===== config.mk =====
export PLATFORM = ihp-sg13g2
export DESIGN_NAME = ast_tensor_job_scheduler
export DESIGN_NICKNAME = d
export VERILOG_FILES = /design/src/rtl/ast_tensor_job_scheduler.sv
export SDC_FILE = /design/constraint.sdc
export NUM_CORES = 1
export LEC_CHECK = 0
export ABC_AREA = 1
export BUFFER_PORTS_ARGS = -buffer_cell sg13g2_buf_2
export CAP_MARGIN = 20
export CELL_PAD_IN_SITES_DETAIL_PLACEMENT = 1
export CELL_PAD_IN_SITES_GLOBAL_PLACEMENT = 1
export CORE_MARGIN = 22
export CORE_UTILIZATION = 41
export DETAILED_ROUTE_END_ITERATION = 10
export PLACE_DENSITY_LB_ADDON = 0.1
export SYNTH_ARGS = -nofsm -noshare
export SYNTH_HDL_FRONTEND = slang
export SYNTH_SLANG_ARGS = --single-unit

===== constraint.sdc =====
create_clock -name clk -period 3.76 [get_ports clk]
set_input_delay 0.94 -clock clk [delete_from_list [all_inputs] [get_ports clk]]
set_output_delay 0.94 -clock clk [all_outputs]
set_load 0.05 [all_outputs]

===== src/rtl/ast_tensor_job_scheduler.sv =====
// Tensor job scheduler: arbitrates among NREQ requesters for one shared
// tensor system and runs each granted job end to end. It loads A and then B
// from the single-port scratchpad, starts the engine, waits for done, drains
// result X back to the scratchpad, and acknowledges the requester.
module ast_tensor_job_scheduler #(
  parameter int NREQ      = 4,
  parameter int SIZE      = 4,
  parameter int DATAWIDTH = 14,
  parameter int AW        = 8,
  localparam int DW       = $clog2(SIZE) + 1
) (
  input  logic                 clk,
  input  logic                 reset,
  input  logic [NREQ-1:0]      req,
  input  logic [NREQ*AW-1:0]   req_a_base,
  input  logic [NREQ*AW-1:0]   req_b_base,
  input  logic [NREQ*AW-1:0]   req_x_base,
  input  logic [NREQ*DW-1:0]   req_a_depth,
  input  logic [NREQ*DW-1:0]   req_a_width,
  input  logic [NREQ*DW-1:0]   req_b_depth,
  input  logic [NREQ*DW-1:0]   req_b_width,
  input  logic [NREQ-1:0]      req_relu,
  output logic [NREQ-1:0]      ack,
  output logic                 err,
  output logic [AW-1:0]        mem_addr,
  output logic                 mem_ren,
  input  logic [DATAWIDTH-1:0] mem_rdata,
  output logic                 mem_wen,
  output logic [DATAWIDTH-1:0] mem_wdata,
  output logic [DW-1:0]        ts_depth,
  output logic [DW-1:0]        ts_width,
  output logic [DATAWIDTH-1:0] ts_data_in,
  output logic                 ts_wen,
  output logic                 ts_set,
  output logic                 ts_relu,
  output logic                 ts_start,
  output logic                 ts_ren,
  input  logic [DATAWIDTH-1:0] ts_data_out,
  input  logic                 ts_done
);

  localparam int PW = (NREQ > 1) ? $clog2(NREQ) : 1;
  localparam int CW = 2 * DW;

  typedef enum logic [3:0] {
    S_IDLE, S_ARB, S_LOAD_A, S_LOAD_B, S_START, S_WAIT, S_DRAIN, S_ACK, S_REJECT
  } state_t;

  state_t          r_state;
  state_t          w_next;
  logic [PW-1:0]   r_ptr;
  logic [PW-1:0]   r_gnt;
  logic [AW-1:0]   r_a_base, r_b_base, r_x_base;
  logic [DW-1:0]   r_a_depth, r_a_width, r_b_depth, r_b_width;
  logic            r_relu;
  logic [CW-1:0]   r_cnt;
  logic            r_rd_pend;   // a scratchpad read was issued last cycle
  logic            r_rd_set;    // matrix of that read (0 = A, 1 = B)

  logic            w_found;
  logic [PW-1:0]   w_gnt;
  logic            w_bad;
  logic [CW-1:0]   w_na, w_nb, w_nr;

  // Per-requester views of the packed descriptor buses
  logic [AW-1:0] w_a_base_arr  [NREQ];
  logic [AW-1:0] w_b_base_arr  [NREQ];
  logic [AW-1:0] w_x_base_arr  [NREQ];
  logic [DW-1:0] w_a_depth_arr [NREQ];
  logic [DW-1:0] w_a_width_arr [NREQ];
  logic [DW-1:0] w_b_depth_arr [NREQ];
  logic [DW-1:0] w_b_width_arr [NREQ];

  for (genvar g = 0; g < NREQ; g++) begin : g_unpack
    assign w_a_base_arr[g]  = req_a_base[g*AW +: AW];
    assign w_b_base_arr[g]  = req_b_base[g*AW +: AW];
    assign w_x_base_arr[g]  = req_x_base[g*AW +: AW];
    assign w_a_depth_arr[g] = req_a_depth[g*DW +: DW];
    assign w_a_width_arr[g] = req_a_width[g*DW +: DW];
    assign w_b_depth_arr[g] = req_b_depth[g*DW +: DW];
    assign w_b_width_arr[g] = req_b_width[g*DW +: DW];
  end

  function automatic logic dim_bad(input logic [DW-1:0] d);
    return (d == '0) || (d > DW'(SIZE));
  endfunction

  // Word counts of the latched job: A words, B words, result words
  assign w_na = CW'(r_a_depth) * CW'(r_a_width);
  assign w_nb = CW'(r_b_depth) * CW'(r_b_width);
  assign w_nr = CW'(r_a_width) * CW'(r_b_depth);

  // Round-robin search: first requesting index after the pointer, wrapping
  always_comb begin : arb_comb
    logic [PW-1:0] cand;
    // NOTE: every variable gets a default before any branch so no latch is inferred.
    cand    = '0;
    w_found = 1'b0;
    w_gnt   = r_ptr;
    for (int k = 1; k <= NREQ; k++) begin
      cand = PW'((int'(r_ptr) + k) % NREQ);
      if (!w_found && req[cand]) begin
        w_found = 1'b1;
        w_gnt   = cand;
      end
    end
  end

  assign w_bad = dim_bad(w_a_depth_arr[w_gnt]) || dim_bad(w_a_width_arr[w_gnt]) ||
                 dim_bad(w_b_depth_arr[w_gnt]) || dim_bad(w_b_width_arr[w_gnt]);

  // State register
  always_ff @(posedge clk) begin
    // NOTE: sequential state uses non-blocking assignments so every flop samples pre-edge values.
    if (reset) r_state <= S_IDLE;
    else       r_state <= w_next;
  end

  // Next-state logic
  always_comb begin
    w_next = r_state;
    unique case (r_state)
      S_IDLE:   if (|req) w_next = S_ARB;
      S_ARB: begin
        if (!w_found)   w_next = S_IDLE;
        else if (w_bad) w_next = S_REJECT;
        else            w_next = S_LOAD_A;
      end
      S_LOAD_A: if (r_cnt == w_na - CW'(1)) w_next = S_LOAD_B;
      // One extra cycle after the last B read lets its write land
      S_LOAD_B: if (r_cnt == w_nb) w_next = S_START;
      S_START:  w_next = S_WAIT;
      S_WAIT:   if (ts_done) w_next = S_DRAIN;
      // N reads plus one cycle for the trailing write
      S_DRAIN:  if (r_cnt == w_nr) w_next = S_ACK;
      S_ACK:    w_next = S_IDLE;
      S_REJECT: w_next = S_IDLE;
      default:  w_next = S_IDLE;
    endcase
  end

  // Grant pointer and latched job descriptor, captured in ARB
  always_ff @(posedge clk) begin
    if (reset) begin
      r_ptr     <= PW'(NREQ - 1);
      r_gnt     <= '0;
      r_a_base  <= '0;
      r_b_base  <= '0;
      r_x_base  <= '0;
      r_a_depth <= '0;
      r_a_width <= '0;
      r_b_depth <= '0;
      r_b_width <= '0;
      r_relu    <= 1'b0;
    end else if (r_state == S_ARB && w_found) begin
      r_ptr     <= w_gnt;
      r_gnt     <= w_gnt;
      r_a_base  <= w_a_base_arr[w_gnt];
      r_b_base  <= w_b_base_arr[w_gnt];
      r_x_base  <= w_x_base_arr[w_gnt];
      r_a_depth <= w_a_depth_arr[w_gnt];
      r_a_width <= w_a_width_arr[w_gnt];
      r_b_depth <= w_b_depth_arr[w_gnt];
      r_b_width <= w_b_width_arr[w_gnt];
      r_relu    <= req_relu[w_gnt];
    end
  end

  // Step counter (cleared on every state change) and read-pending pipeline
  always_ff @(posedge clk) begin
    if (reset) begin
      r_cnt     <= '0;
      r_rd_pend <= 1'b0;
      r_rd_set  <= 1'b0;
    end else begin
      r_cnt     <= (w_next != r_state) ? '0 : r_cnt + CW'(1);
      r_rd_pend <= mem_ren;
      r_rd_set  <= (r_state == S_LOAD_B);
    end
  end

  // Scratchpad side: reads during the loads, writes one cycle behind each ts_ren
  always_comb begin
    mem_ren   = 1'b0;
    mem_wen   = 1'b0;
    mem_addr  = '0;
    mem_wdata = '0;
    ts_ren    = 1'b0;
    unique case (r_state)
      S_LOAD_A: begin
        mem_ren  = 1'b1;
        mem_addr = r_a_base + AW'(r_cnt);
      end
      S_LOAD_B: begin
        if (r_cnt < w_nb) begin
          mem_ren  = 1'b1;
          mem_addr = r_b_base + AW'(r_cnt);
        end
      end
      S_DRAIN: begin
        ts_ren = (r_cnt < w_nr);
        if (r_cnt != '0) begin
          mem_wen   = 1'b1;
          mem_addr  = r_x_base + AW'(r_cnt - CW'(1));
          mem_wdata = ts_data_out;
        end
      end
      default: ;
    endcase
  end

  // Tensor load port follows the read pipeline; dims track the word's matrix
  always_comb begin
    ts_wen     = r_rd_pend;
    ts_set     = r_rd_pend & r_rd_set;
    ts_data_in = r_rd_pend ? mem_rdata : '0;
    ts_depth   = '0;
    ts_width   = '0;
    if (r_rd_pend) begin
      ts_depth = r_rd_set ? r_b_depth : r_a_depth;
      ts_width = r_rd_set ? r_b_width : r_a_width;
    end
  end

  // Control pulses and completion handshake
  always_comb begin
    ack      = '0;
    err      = (r_state == S_REJECT);
    ts_start = (r_state == S_START);
    ts_relu  = r_relu & ((r_state == S_WAIT) || (r_state == S_DRAIN));
    if (r_state == S_ACK || r_state == S_REJECT) ack[r_gnt] = 1'b1;
  end

endmodule


Word level (Yosys, flattened, before mapping)
Index checks and enable logic that the tools add are counted.

Add/subtract/negate cells: 10. $mul: 3. Order comparisons: 14. Equal/unequal tests: 12. Mux-type cells: 65. Bitwise gates (word level): 3. Reduce and logical (&&, ||, !) cells: 25.

Operators with widths (count): $mux W8 (8); $bmux W8 S2 (3); $mux W14 (3); $mux W3 (12); $mux W4 (8); $pmux W4 S7 (1); $bmux W3 S2 (4); $pmux W8 S3 (1); $eq A6 B6 Y1 (3); $lt A2 B3 Y1 const B (6); $mul A3 B3 Y6 (3); $add A8 B6 Y8 (2); $eq A4 B3 Y1 const B (4); $mux W1 (14); $gt A3 B3 Y1 const B (4); $logic_not A3 Y1 (4); $lt A6 B6 Y1 (2); $bmux W1 S2 (5); $logic_or A1 B1 Y1 (9); $add A8 B8 Y8 (1); $eq A4 B2 Y1 const B (2); $mux W2 (4); $sub A6 B1 Y7 const B (1); $add A6 B1 Y6 const B (1); 18 further kinds (27).

Register bits after elaboration: 53. Output and inout bits: 54. Word-level logic and storage cells: 146.

Longest topological paths before layout
Gate-level depths: netlist of run 1.

Word-level depth: 27. Gate-level depth with buffers: 22. Mapped depth without buffers: 20.

Least setup slack after synthesis of run 1
OpenSTA, ideal clock, no wires.

Path type: register to output. Start: register r_cnt[1]. End: output port mem_wdata[10]. Arrival time: 1.813 ns. Required time: 2.820 ns. Setup slack: 1.007 ns. Stages on the path, launching flop included: 13. Path buffers: 2. Path through: dfrbpq_1 > buf_2 > nor2_1 > inv_1 > nor2_1 > inv_1 > nor2_1 > inv_1 > nor3_2 > nor2_1 > inv_1 > buf_1 > nor2b_1.

Cells in the longest elaborated chain, start to end: 3.

RTL lines: start: declaration (line 56) `logic [CW-1:0] r_cnt;`; start signal: assignment (line 176) `r_cnt <= (w_next != r_state) ? '0 : r_cnt + CW'(1);`; $reduce_bool A6 Y1 (line 202) `if (r_cnt != '0) begin`; $mux W14 (line 202); $mux W14 (line 189) `unique case (r_state)`; end: declaration (line 29) `output logic [DATAWIDTH-1:0] mem_wdata,`.

Every way passes these cells.

Worst setup path after layout of run 1
Start: register r_cnt[0]. End: output port mem_addr[7].

Cells in the longest elaborated chain, start to end: 4. Elaborated cells on any way between the ends: 9.

RTL lines: $sub A6 B1 Y7 (line 204) `mem_addr = r_x_base + AW'(r_cnt - CW'(1));`; $add A8 B8 Y8 (line 204); $mux W8 (line 202); $pmux W8 S3 (*) (line 189); end: declaration (line 25) `output logic [AW-1:0] mem_addr,`.

Mark *: on every way between the ends. The rest lies on a longest branch, timed or not.

==> results.sh, run 1 <==
export IMPL_power_leakage_nw=689
export IMPL_critical_path_top_delay_family="simple AND/OR/NAND/NOR gates"
export IMPL_nets=1441
export IMPL_slew_headroom_pct=78.6
export IMPL_synth_seq_cells=53
export IMPL_fp_dieH_um=206
export IMPL_clockRootBuffer="buf_8"
export IMPL_place_gp_congestion=0.638
export IMPL_area_delta_synth_final_pct=23.9
export IMPL_wl_mm=32.6
export IMPL_crit_arrival_ns=2.17
export IMPL_power_total_w=0.00362
export IMPL_row_count=42
export IMPL_synth_yosys_warnings=1
export IMPL_grt_first_pass_wirelength_mm=49.3
export IMPL_synthMostInstantiatedCell="nand2_1"
export IMPL_synthFlopType="dfrbpq_1"
export IMPL_initial_utilization_pct=41.9
export IMPL_tap_cells=0
export IMPL_rsz0062_at_grt="no"
export IMPL_outcome="complete, no violations"
export IMPL_crit_slowest_cell="dfrbpq_1"
export IMPL_combPwrFrac_pct=59.8
export IMPL_routedWlPerCell_um=25.9
export IMPL_max_cap_violations=0
export IMPL_path_max_fanout=8
export IMPL_clock_sinks=53
export IMPL_crit_buf_inv=2
export IMPL_antenna_left=0
export IMPL_fmax_ghz=0.321
export IMPL_cts_resized=0
export IMPL_skew_ns=0.00623
export IMPL_grt_pass1_vias=7226
export IMPL_clkPwrFrac_pct=8.9
export IMPL_drt_iter0_drc=218
export IMPL_max_stage_delay_ns=0.21
export IMPL_cts_tree="built"
export IMPL_finalHoldViolCount=0
export IMPL_syn_avg_cell_area_sq_um=11.2
export IMPL_final_util_pct=51.8
export IMPL_grt_max_degree=9
export IMPL_yosys_top_cells_area="dfrbpq_1 (24%), nand2_1 (13%), a21oi_1 (9.4%)"
export IMPL_antenna_found_initial=0
export IMPL_viasPerCell=5.33
export IMPL_firstDrtPassIters=5
export IMPL_drc=0
export IMPL_critPathKind="reg -> out"
export IMPL_clk_latency_ns=0.18
export IMPL_tns_ns=0
export IMPL_synth_top_area_share_pct=24.2
export IMPL_hold_buffers=0
export IMPL_rrSetupSlack_ns=1.30
export IMPL_switching_power_w=0.00163
export IMPL_crit_top_cell="nand2_1"
export IMPL_start_kind="register"
export IMPL_ys_seq_area_share_pct=24.2
export IMPL_vias=6710
export IMPL_track_usage_pct=10.2
export IMPL_core_region_area_sq_um=25600
export IMPL_dp_hpwl_mm=28.9
export IMPL_worstSetupEndpointType="output pin"
export IMPL_netlist_top_cells_count="nand2_1 (186), inv_1 (116), a21oi_1 (111)"
export IMPL_die_area_sq_um=42300
export IMPL_cts_setup_buffers=0
export IMPL_hp_class="reg -> reg"
export IMPL_io_buffers=236
export IMPL_layout_drive_gt1_share_pct=22.2
export IMPL_crit_chain="buf_1, nand2_1, nor2_1, a21oi_1, a21oi_1, nand2_1, o21ai_1, a21oi_1, nand2b_1, o21ai_1, nand2_1, xnor2_1, nand2_1, nand3_1, buf_2"
export IMPL_drv_fanout=0
export IMPL_cp_required_ns=2.82
export IMPL_period_share_pct=82.8
export IMPL_power_frac_seq_pct=31.3
export IMPL_power_internal_w=0.00199
export IMPL_peakVddDrop_v=0.00569
export IMPL_antenna_cells=0
export IMPL_synth_top_area_cell="dfrbpq_1"
export IMPL_die_w_um=206
export IMPL_tightest_slew_ns=0.537
export IMPL_power_density_nw_per_um2=273
export IMPL_grt_overflow=0
export IMPL_cts_buffer_depth=2
export IMPL_finalMaxSlewViolations=0
export IMPL_p_sw_share_pct=44.9
export IMPL_cts_made_buffers=9
export IMPL_io_pins=237
export IMPL_syn_cell_area_sq_um=10700
export IMPL_clk_pin_slew_ns=0.03
export IMPL_setup_viol=0
export IMPL_period_minus_slack_ns=3.11
export IMPL_cts_htree_levels=3
export IMPL_synth_distinct_cells=33
export IMPL_synthCells=955
path summary, 6_finish.rpt:
check / startpoint / to / depth (start not counted)
worst max-delay path: r_cnt[0] / mem_addr[7] / 15
worst min-delay path: r_relu / r_relu / 2
worst max register to register: r_ptr[0] / r_cnt[3] / 20
worst min register to register: r_relu / r_relu / 2
layer usage:
layer   wire (um)  vias to the layer above  GRT usage, %
Metal1          -                     3692             -
Metal2      17000                     2970          24.0
Metal3      15400                       48          17.3
Metal4        267                        0             0
Metal5          0                        -             0
cell type report:
cell class	instances	area, sq um
Inverter	119	653
Clock inverter	3	16.3
Multi-Input combinational cell	725	6830
Fill cell	2061	12300
Sequential cell	53	2600
Clock buffer	9	212
Tie cell	53	385
Timing Repair Buffer	297	2580
layout by cell type, fill, tap and decap left out:
cell      count
dfrbpq_1     53
o21ai_1      73
nand2b_1     42
nand4_1       1
buf_2       236
a221oi_1      5
inv_1       119
nand3b_1      4
nor2b_2       7
inv_2         3
a21oi_1     111
nor2_1       52
or2_1         5
a21o_1        1
nand2_1     186
buf_1        61
xor2_1       16
mux2_1       21
xnor2_1      40
nor2_2        5
nand3_1      69
nand2_2      16
nor4_1        5
a21oi_2       1
tiehi        53
and2_1        1
nor2b_1      20
nor3_2        2
a22oi_1      25
buf_8         9
nor3_1       17
worst register-to-register path, stage delays in order, from the launching register on:
cell	delay (ns)
dfrbpq_1	0.22
buf_1	0.20
inv_1	0.13
nor2_1	0.10
nand2b_1	0.09
nand2_1	0.09
o21ai_1	0.12
nand2_2	0.12
nand2_2	0.08
buf_1	0.15
buf_1	0.19
nand2_1	0.09
nand3_1	0.05
nand2_1	0.09
nand2_1	0.06
xnor2_1	0.08
nor2_1	0.10
nand2_2	0.08
a21oi_2	0.08
nand2_2	0.15
nor2b_2	0.07
sequential cells by signal, indices dropped and copies added (netlist names):
register	cells
r_a_base	8
r_a_depth	3
r_a_width	3
r_b_base	8
r_b_depth	3
r_b_width	3
r_cnt	6
r_gnt	2
r_ptr	2
r_rd_set	1
r_relu	1
r_state	4
r_x_base	8
ts_wen	1
through the flow:
step                      cell area (sq um)  std cells  setup slack (ns)  hold slack (ns)
after global routing                  13300       1259             0.345            0.358
after global placement                13000       1247             0.890            0.322
after detailed placement              13000       1247             0.809            0.325
final                                 13300       1259             0.646            0.337
after CTS                             13300       1259             0.644            0.335
after floorplan                       11100       1007              1.01            0.286
kinds of logic (layout without fill, tap and decap cells):
logic type	count (synthesis)	count (layout)	synth area share, %
multiplexers	21	21	3.56
other	1	53	0.0677
AND/OR/NAND/NOR	432	432	33.5
AO/OA/AOI/OAI	216	216	19.0
XOR/XNOR	56	56	7.59
flip-flops	53	53	24.2
buffers and inverters	176	428	12.0
power by group through the flow:
| stage | registers (W) | clock network, W | logic (W) |
|---|---|---|---|
| 2_1_floorplan | 0.00106 | 0 | 0.00182 |
| 3_3_place_gp | 0.00114 | 0 | 0.00212 |
| 3_5_place_dp | 0.00115 | 0 | 0.00217 |
| 4_1_cts | 0.00114 | 0.000326 | 0.00218 |
| 5_1_grt | 0.00116 | 0.000346 | 0.00245 |
| 6_report | 0.00113 | 0.000322 | 0.00216 |
Note: power is estimated with default switching activity, not from simulation.
==> inputs of run 2 (changes only) <==
--- a/config.mk
+++ b/config.mk
@@ -11,7 +11,7 @@
 export CELL_PAD_IN_SITES_DETAIL_PLACEMENT = 1
 export CELL_PAD_IN_SITES_GLOBAL_PLACEMENT = 1
 export CORE_MARGIN = 22
-export CORE_UTILIZATION = 41
+export CORE_UTILIZATION = 38
 export DETAILED_ROUTE_END_ITERATION = 10
 export PLACE_DENSITY_LB_ADDON = 0.1
 export SYNTH_ARGS = -nofsm -noshare
==> constraint.sdc (replaced) <==
create_clock -name clk -period 3 [get_ports clk]
set_input_delay 0.75 -clock clk [delete_from_list [all_inputs] [get_ports clk]]
set_output_delay 0.75 -clock clk [all_outputs]
set_load 0.05 [all_outputs]
==> run 2 against run 1 <==
Register-to-register slack worse by 0.58 ns. Die area rose by 6.2%. Critical path depth is 5 higher. Cell count about the same. Clock power increased by 24%. Sequential share of layout area about the same.
==> results.sh, run 2 (synthesis gave the netlist of run 1 again) <==
export IMPL_cp_required_ns=2.25
export IMPL_critical_path_top_delay_family="simple AND/OR/NAND/NOR gates"
export IMPL_viasPerCell=5.36
export IMPL_peakVddDrop_v=0.0106
export IMPL_drc=0
export IMPL_track_usage_pct=9.62
export IMPL_crit_buf_inv=2
export IMPL_grt_pass1_vias=7306
export IMPL_antenna_cells=0
export IMPL_io_buffers=236
export IMPL_hp_class="reg -> reg"
export IMPL_max_stage_delay_ns=0.19
export IMPL_finalInstanceArea_sq_um=13300
export IMPL_tns_ns=0
export IMPL_crit_top_cell="nand2_1"
export IMPL_dp_hpwl_mm=28.4
export IMPL_initial_utilization_pct=38.5
export IMPL_crit_chain="buf_1, nand2_1, nand2_1, xnor2_1, nand2_1, o21ai_1, nand2_1, nand2_1, nand2_1, nand2_1, nand2_1, nand2_1, nand2_1, nand2_1, nand2_1, nand2_1, a21oi_1, o21ai_1, nand3_1, buf_2"
export IMPL_crit_arrival_ns=2.00
export IMPL_vias=6754
export IMPL_power_total_w=0.00456
export IMPL_min_delay_start="r_relu"
export IMPL_antenna_found_initial=0
export IMPL_wl_mm=32.6
export IMPL_period_minus_slack_ns=2.75
export IMPL_skew_ns=0.00380
export IMPL_place_gp_congestion=0.628
export IMPL_clk_latency_ns=0.18
export IMPL_max_cap_violations=0
export IMPL_period_share_pct=91.8
export IMPL_cts_htree_levels=3
export IMPL_power_density_nw_per_um2=343
export IMPL_power_leakage_nw=830
export IMPL_stdcell_count=1260
export IMPL_rr_startpoint="r_ptr[0]"
export IMPL_rsz0062_at_grt="no"
export IMPL_grt_first_pass_wirelength_mm=49.1
export IMPL_startpoint="r_cnt[1]"
export IMPL_routedWlPerCell_um=25.9
export IMPL_n_fill_cell=2263
export IMPL_row_count=44
export IMPL_tap_cells=0
export IMPL_finalMaxSlewViolations=0
export IMPL_clock_sinks=53
export IMPL_grt_overflow=0
export IMPL_crit_slowest_cell="buf_1"
export IMPL_hold_end="r_relu"
export IMPL_clk_pin_slew_ns=0.03
export IMPL_outcome="complete, no violations"
export IMPL_layout_drive_gt1_share_pct=22.8
export IMPL_start_kind="register"
export IMPL_layout_commonest_cell="buf_2"
export IMPL_final_cell_mix="buf_2 (239), nand2_1 (184), inv_1 (119)"
export IMPL_rrSetupSlack_ns=0.72
export IMPL_tightest_slew_ns=0.375
export IMPL_io_pins=237
export IMPL_drv_fanout=0
export IMPL_grt_max_degree=9
export IMPL_cts_setup_buffers=0
export IMPL_path_max_fanout=8
export IMPL_fp_dieH_um=212
export IMPL_reg_top3="r_a_base: 8 flops, r_b_base: 8 flops, r_x_base: 8 flops"
export IMPL_hold_buffers=0
export IMPL_final_util_pct=47.7
export IMPL_r2r_end="r_cnt[5]"
export IMPL_r2r_cells=19
export IMPL_core_region_area_sq_um=27900
export IMPL_cp_depth=20
export IMPL_antenna_left=0
export IMPL_setup_viol=0
export IMPL_die_w_um=212
export IMPL_fmax_ghz=0.363
export IMPL_finalHoldViolCount=0
export IMPL_firstDrtPassIters=4
export IMPL_cts_made_buffers=9
export IMPL_clockRootBuffer="buf_8"
export IMPL_drt_iter0_drc=271
export IMPL_hold_depth=2
export IMPL_dpl_cell_area_sq_um=13100
export IMPL_dp_cells=1248
export IMPL_area_delta_synth_final_pct=24.1
export IMPL_die_area_sq_um=44900
export IMPL_cts_tree="built"
export IMPL_nets=1442
export IMPL_critPathKind="reg -> out"
export IMPL_cts_buffer_depth=2
export IMPL_worstSetupEndpointType="output pin"
export IMPL_slew_headroom_pct=85.0
run 2: cell count changes in the layout (fill, tap and decap cells not counted), sizes merged:
cell,before,now
buf,306,307
run 2: final cells by class:
| cell class | instances | area, sq um | area share, % |
|---|---|---|---|
| tie cells | 53 | 385 | 2.89 |
| repair buffers | 298 | 2600 | 19.5 |
| clock buffers | 9 | 212 | 1.60 |
| clock inverters | 3 | 16.3 | 0.123 |
| multi-input cells | 725 | 6840 | 51.4 |
| inverters | 119 | 653 | 4.91 |
| flip-flops and latches | 53 | 2600 | 19.5 |
run 2: tightest hold or removal path: stages, from the launching register on:
cell and delay, ns:
dfrbpq_1 0.17, inv_1 0.04, a221oi_1 0.07
run 2: metrics by stage:
step,hold WS (ns),worst slack [ns]
floorplan,0.286,0.437
global placement,0.313,0.365
detailed placement,0.317,0.326
CTS,0.326,0.104
global route,0.342,0.0202
finish,0.319,0.246
run 2: routing by layer:
metal / track usage [%] / part of all wire [%] / vias to the layer above / routed length [um]
Metal1: - / - / 3689 / -
Metal2: 22.7 / 51 / 3010 / 16700
Metal3: 16.4 / 48 / 55 / 15600
Metal4: 0 / 0.86 / 0 / 280
Metal5: 0 / 0 / - / 0
run 2: how the worst max path moves through the flow:
stage                          to  slack, ns
CTS                   mem_addr[3]       0.10
floorplan           mem_wdata[10]       0.44
finish                mem_addr[7]       0.25
detailed placement    mem_addr[3]       0.33
global route          mem_addr[5]       0.02
global placement      mem_addr[3]       0.36
run 2: what timing repair did:
item,CTS,global route
gates resized for setup,0,6
endpoints found under the hold margin,0,0
endpoints found under the setup margin,0,7
run 2: power by group:
group	internal [W]	switching (W)
clock network	0.000224	0.000176
registers	0.00125	0.000177
logic	0.00104	0.00170
==> inputs of run 3 (changes only) <==
--- a/config.mk
+++ b/config.mk
@@ -11,7 +11,7 @@
 export CELL_PAD_IN_SITES_DETAIL_PLACEMENT = 1
 export CELL_PAD_IN_SITES_GLOBAL_PLACEMENT = 1
 export CORE_MARGIN = 22
-export CORE_UTILIZATION = 38
+export CORE_UTILIZATION = 41
 export DETAILED_ROUTE_END_ITERATION = 10
 export PLACE_DENSITY_LB_ADDON = 0.1
 export SYNTH_ARGS = -nofsm -noshare
==> constraint.sdc (replaced) <==
create_clock -name clk -period 3.2 [get_ports clk]
set_input_delay 0.8 -clock clk [delete_from_list [all_inputs] [get_ports clk]]
set_output_delay 0.8 -clock clk [all_outputs]
set_load 0.05 [all_outputs]
==> run 3 against run 2 <==
Hold slack better by 0.021 ns. Sequential power shrank 6%. Critical path depth stayed put. First-iteration DRC count shrank 11%. Die area fell by 5.8%. Setup slack gained 0.039 ns. Register-to-register slack improved by 0.04 ns. Total power shrank 6.0%. Utilization increased by 4.3 points. Critical endpoint unchanged.
==> results.sh, run 3 (synthesis gave the netlist of run 1 again) <==
export IMPL_outcome="complete, no violations"
export IMPL_start_kind="register"
export IMPL_clockRootBuffer="buf_8"
export IMPL_core_region_area_sq_um=25600
export IMPL_reg_top3="r_a_base: 8 flops, r_b_base: 8 flops, r_x_base: 8 flops"
export IMPL_die_area_sq_um=42300
export IMPL_critPathKind="reg -> out"
export IMPL_nets=1447
export IMPL_slew_headroom_pct=87.5
export IMPL_area_delta_synth_final_pct=24.3
export IMPL_setup_viol=0
export IMPL_cts_htree_levels=3
export IMPL_die_w_um=206
export IMPL_power_leakage_nw=681
export IMPL_row_count=42
export IMPL_routedWlPerCell_um=25.9
export IMPL_io_pins=237
export IMPL_drt_iter0_drc=241
export IMPL_wl_mm=32.8
export IMPL_finalHoldViolCount=0
export IMPL_firstDrtPassIters=4
export IMPL_min_delay_start="r_relu"
export IMPL_grt_max_degree=9
export IMPL_drc=0
export IMPL_cts_buffer_depth=2
export IMPL_tightest_slew_ns=0.313
export IMPL_clk_latency_ns=0.18
export IMPL_crit_arrival_ns=2.11
export IMPL_antenna_found_initial=0
export IMPL_power_density_nw_per_um2=322
export IMPL_dp_hpwl_mm=28.6
export IMPL_place_gp_congestion=0.637
export IMPL_cp_required_ns=2.40
export IMPL_grt_overflow=0
export IMPL_crit_slowest_cell="dfrbpq_1"
export IMPL_hp_class="reg -> reg"
export IMPL_track_usage_pct=10.2
export IMPL_vias=6777
export IMPL_initial_utilization_pct=41.9
export IMPL_tns_ns=0
export IMPL_fmax_ghz=0.343
export IMPL_peakVddDrop_v=0.00930
export IMPL_period_share_pct=91.1
export IMPL_grt_first_pass_wirelength_mm=49.2
export IMPL_finalMaxSlewViolations=0
export IMPL_cts_made_buffers=9
export IMPL_antenna_left=0
export IMPL_crit_chain="buf_1, nor2_1, inv_1, nand2_1, xnor2_1, nand2_1, o21ai_1, nand2_1, nand2_1, nand2_1, nand2_1, nand2_1, nand2_1, nand2_1, nand2_1, nand2_1, nand2_1, o21ai_1, nand3_1, buf_2"
export IMPL_crit_top_cell="nand2_1"
export IMPL_grt_pass1_vias=7261
export IMPL_max_cap_violations=0
export IMPL_hold_end="r_relu"
export IMPL_hold_depth=2
export IMPL_layout_drive_gt1_share_pct=22.2
export IMPL_r2r_end="r_b_base[3]"
export IMPL_layout_commonest_cell="buf_2"
export IMPL_fp_dieH_um=206
export IMPL_rr_startpoint="r_ptr[0]"
export IMPL_cts_tree="built"
export IMPL_multi_input_area_sq_um=6830
export IMPL_viasPerCell=5.36
export IMPL_path_max_fanout=6
export IMPL_r2r_cells=16
export IMPL_tap_cells=0
export IMPL_seq_area_sq_um=2600
export IMPL_period_minus_slack_ns=2.91
export IMPL_rrSetupSlack_ns=0.76
export IMPL_clock_sinks=53
export IMPL_rsz0062_at_grt="no"
export IMPL_skew_ns=0.00365
export IMPL_io_buffers=236
export IMPL_clk_pin_slew_ns=0.03
export IMPL_n_fill_cell=2098
export IMPL_worstSetupEndpointType="output pin"
export IMPL_final_cell_mix="buf_2 (237), nand2_1 (185), inv_1 (119)"
export IMPL_drv_fanout=0
export IMPL_final_util_pct=52.0
export IMPL_antenna_cells=0
export IMPL_max_stage_delay_ns=0.23
## run 3: repair_timing
| item | in CTS | in global routing |
|---|---|---|
| setup endpoints to repair | 0 | 10 |
| gates resized for setup | 0 | 2 |
| hold buffers | 0 | 0 |
| setup buffers | 0 | 1 |
| hold endpoints to repair | 0 | 0 |
## run 3: layer usage
| layer | wire length [um] | vias up | global-route usage, % |
|---|---|---|---|
| Metal1 | - | 3702 | - |
| Metal2 | 16700 | 2994 | 24.3 |
| Metal3 | 15600 | 81 | 17.2 |
| Metal4 | 447 | 0 | 0 |
| Metal5 | 0 | - | 0 |
## run 3: worst max-delay path by stage
stage                       from       endpoint  slack (ns)
CTS                 r_b_depth[1]    mem_addr[3]        0.20
finish                  r_cnt[1]    mem_addr[7]        0.29
global route            r_cnt[0]    mem_addr[7]        0.02
global placement    r_b_depth[1]    mem_addr[3]        0.47
detailed placement        req[1]       r_cnt[5]        0.42
floorplan               r_cnt[1]  mem_wdata[10]        0.59
## run 3: area by class of cell
type / instances / area share (%)
multi-input combinational: 725 / 51.3
timing repair buffer: 303 / 19.7
sequential: 53 / 19.5
inverter: 119 / 4.90
tie: 53 / 2.89
clock buffer: 9 / 1.59
clock inverter: 3 / 0.123
## run 3: metrics by stage
step	instance area [sq um]	worst slack, ns	instances	power (W)	hold slack (ns)
floorplan	11100	0.587	1007	0.00339	0.286
global placement	13100	0.469	1252	0.00384	0.315
detailed placement	13100	0.415	1252	0.00391	0.339
CTS	13300	0.204	1264	0.00430	0.349
global route	13300	0.0190	1265	0.00465	0.365
finish	13300	0.285	1265	0.00429	0.339
## run 3: worst max-delay path: cells and delay by family, from the launching register on
family	cells	cell delay, ns
flops	1	0.23
compound gates	2	0.20
xor+xnor	1	0.13
buf+inv	3	0.38
simple gates	14	1.00
## run 3: where the power goes
part	switching (W)	internal [W]	total (W)
clock network	0.000173	0.000210	0.000383
logic	0.00159	0.000976	0.00257
registers	0.000168	0.00117	0.00134
total	0.00193	0.00236	0.00429
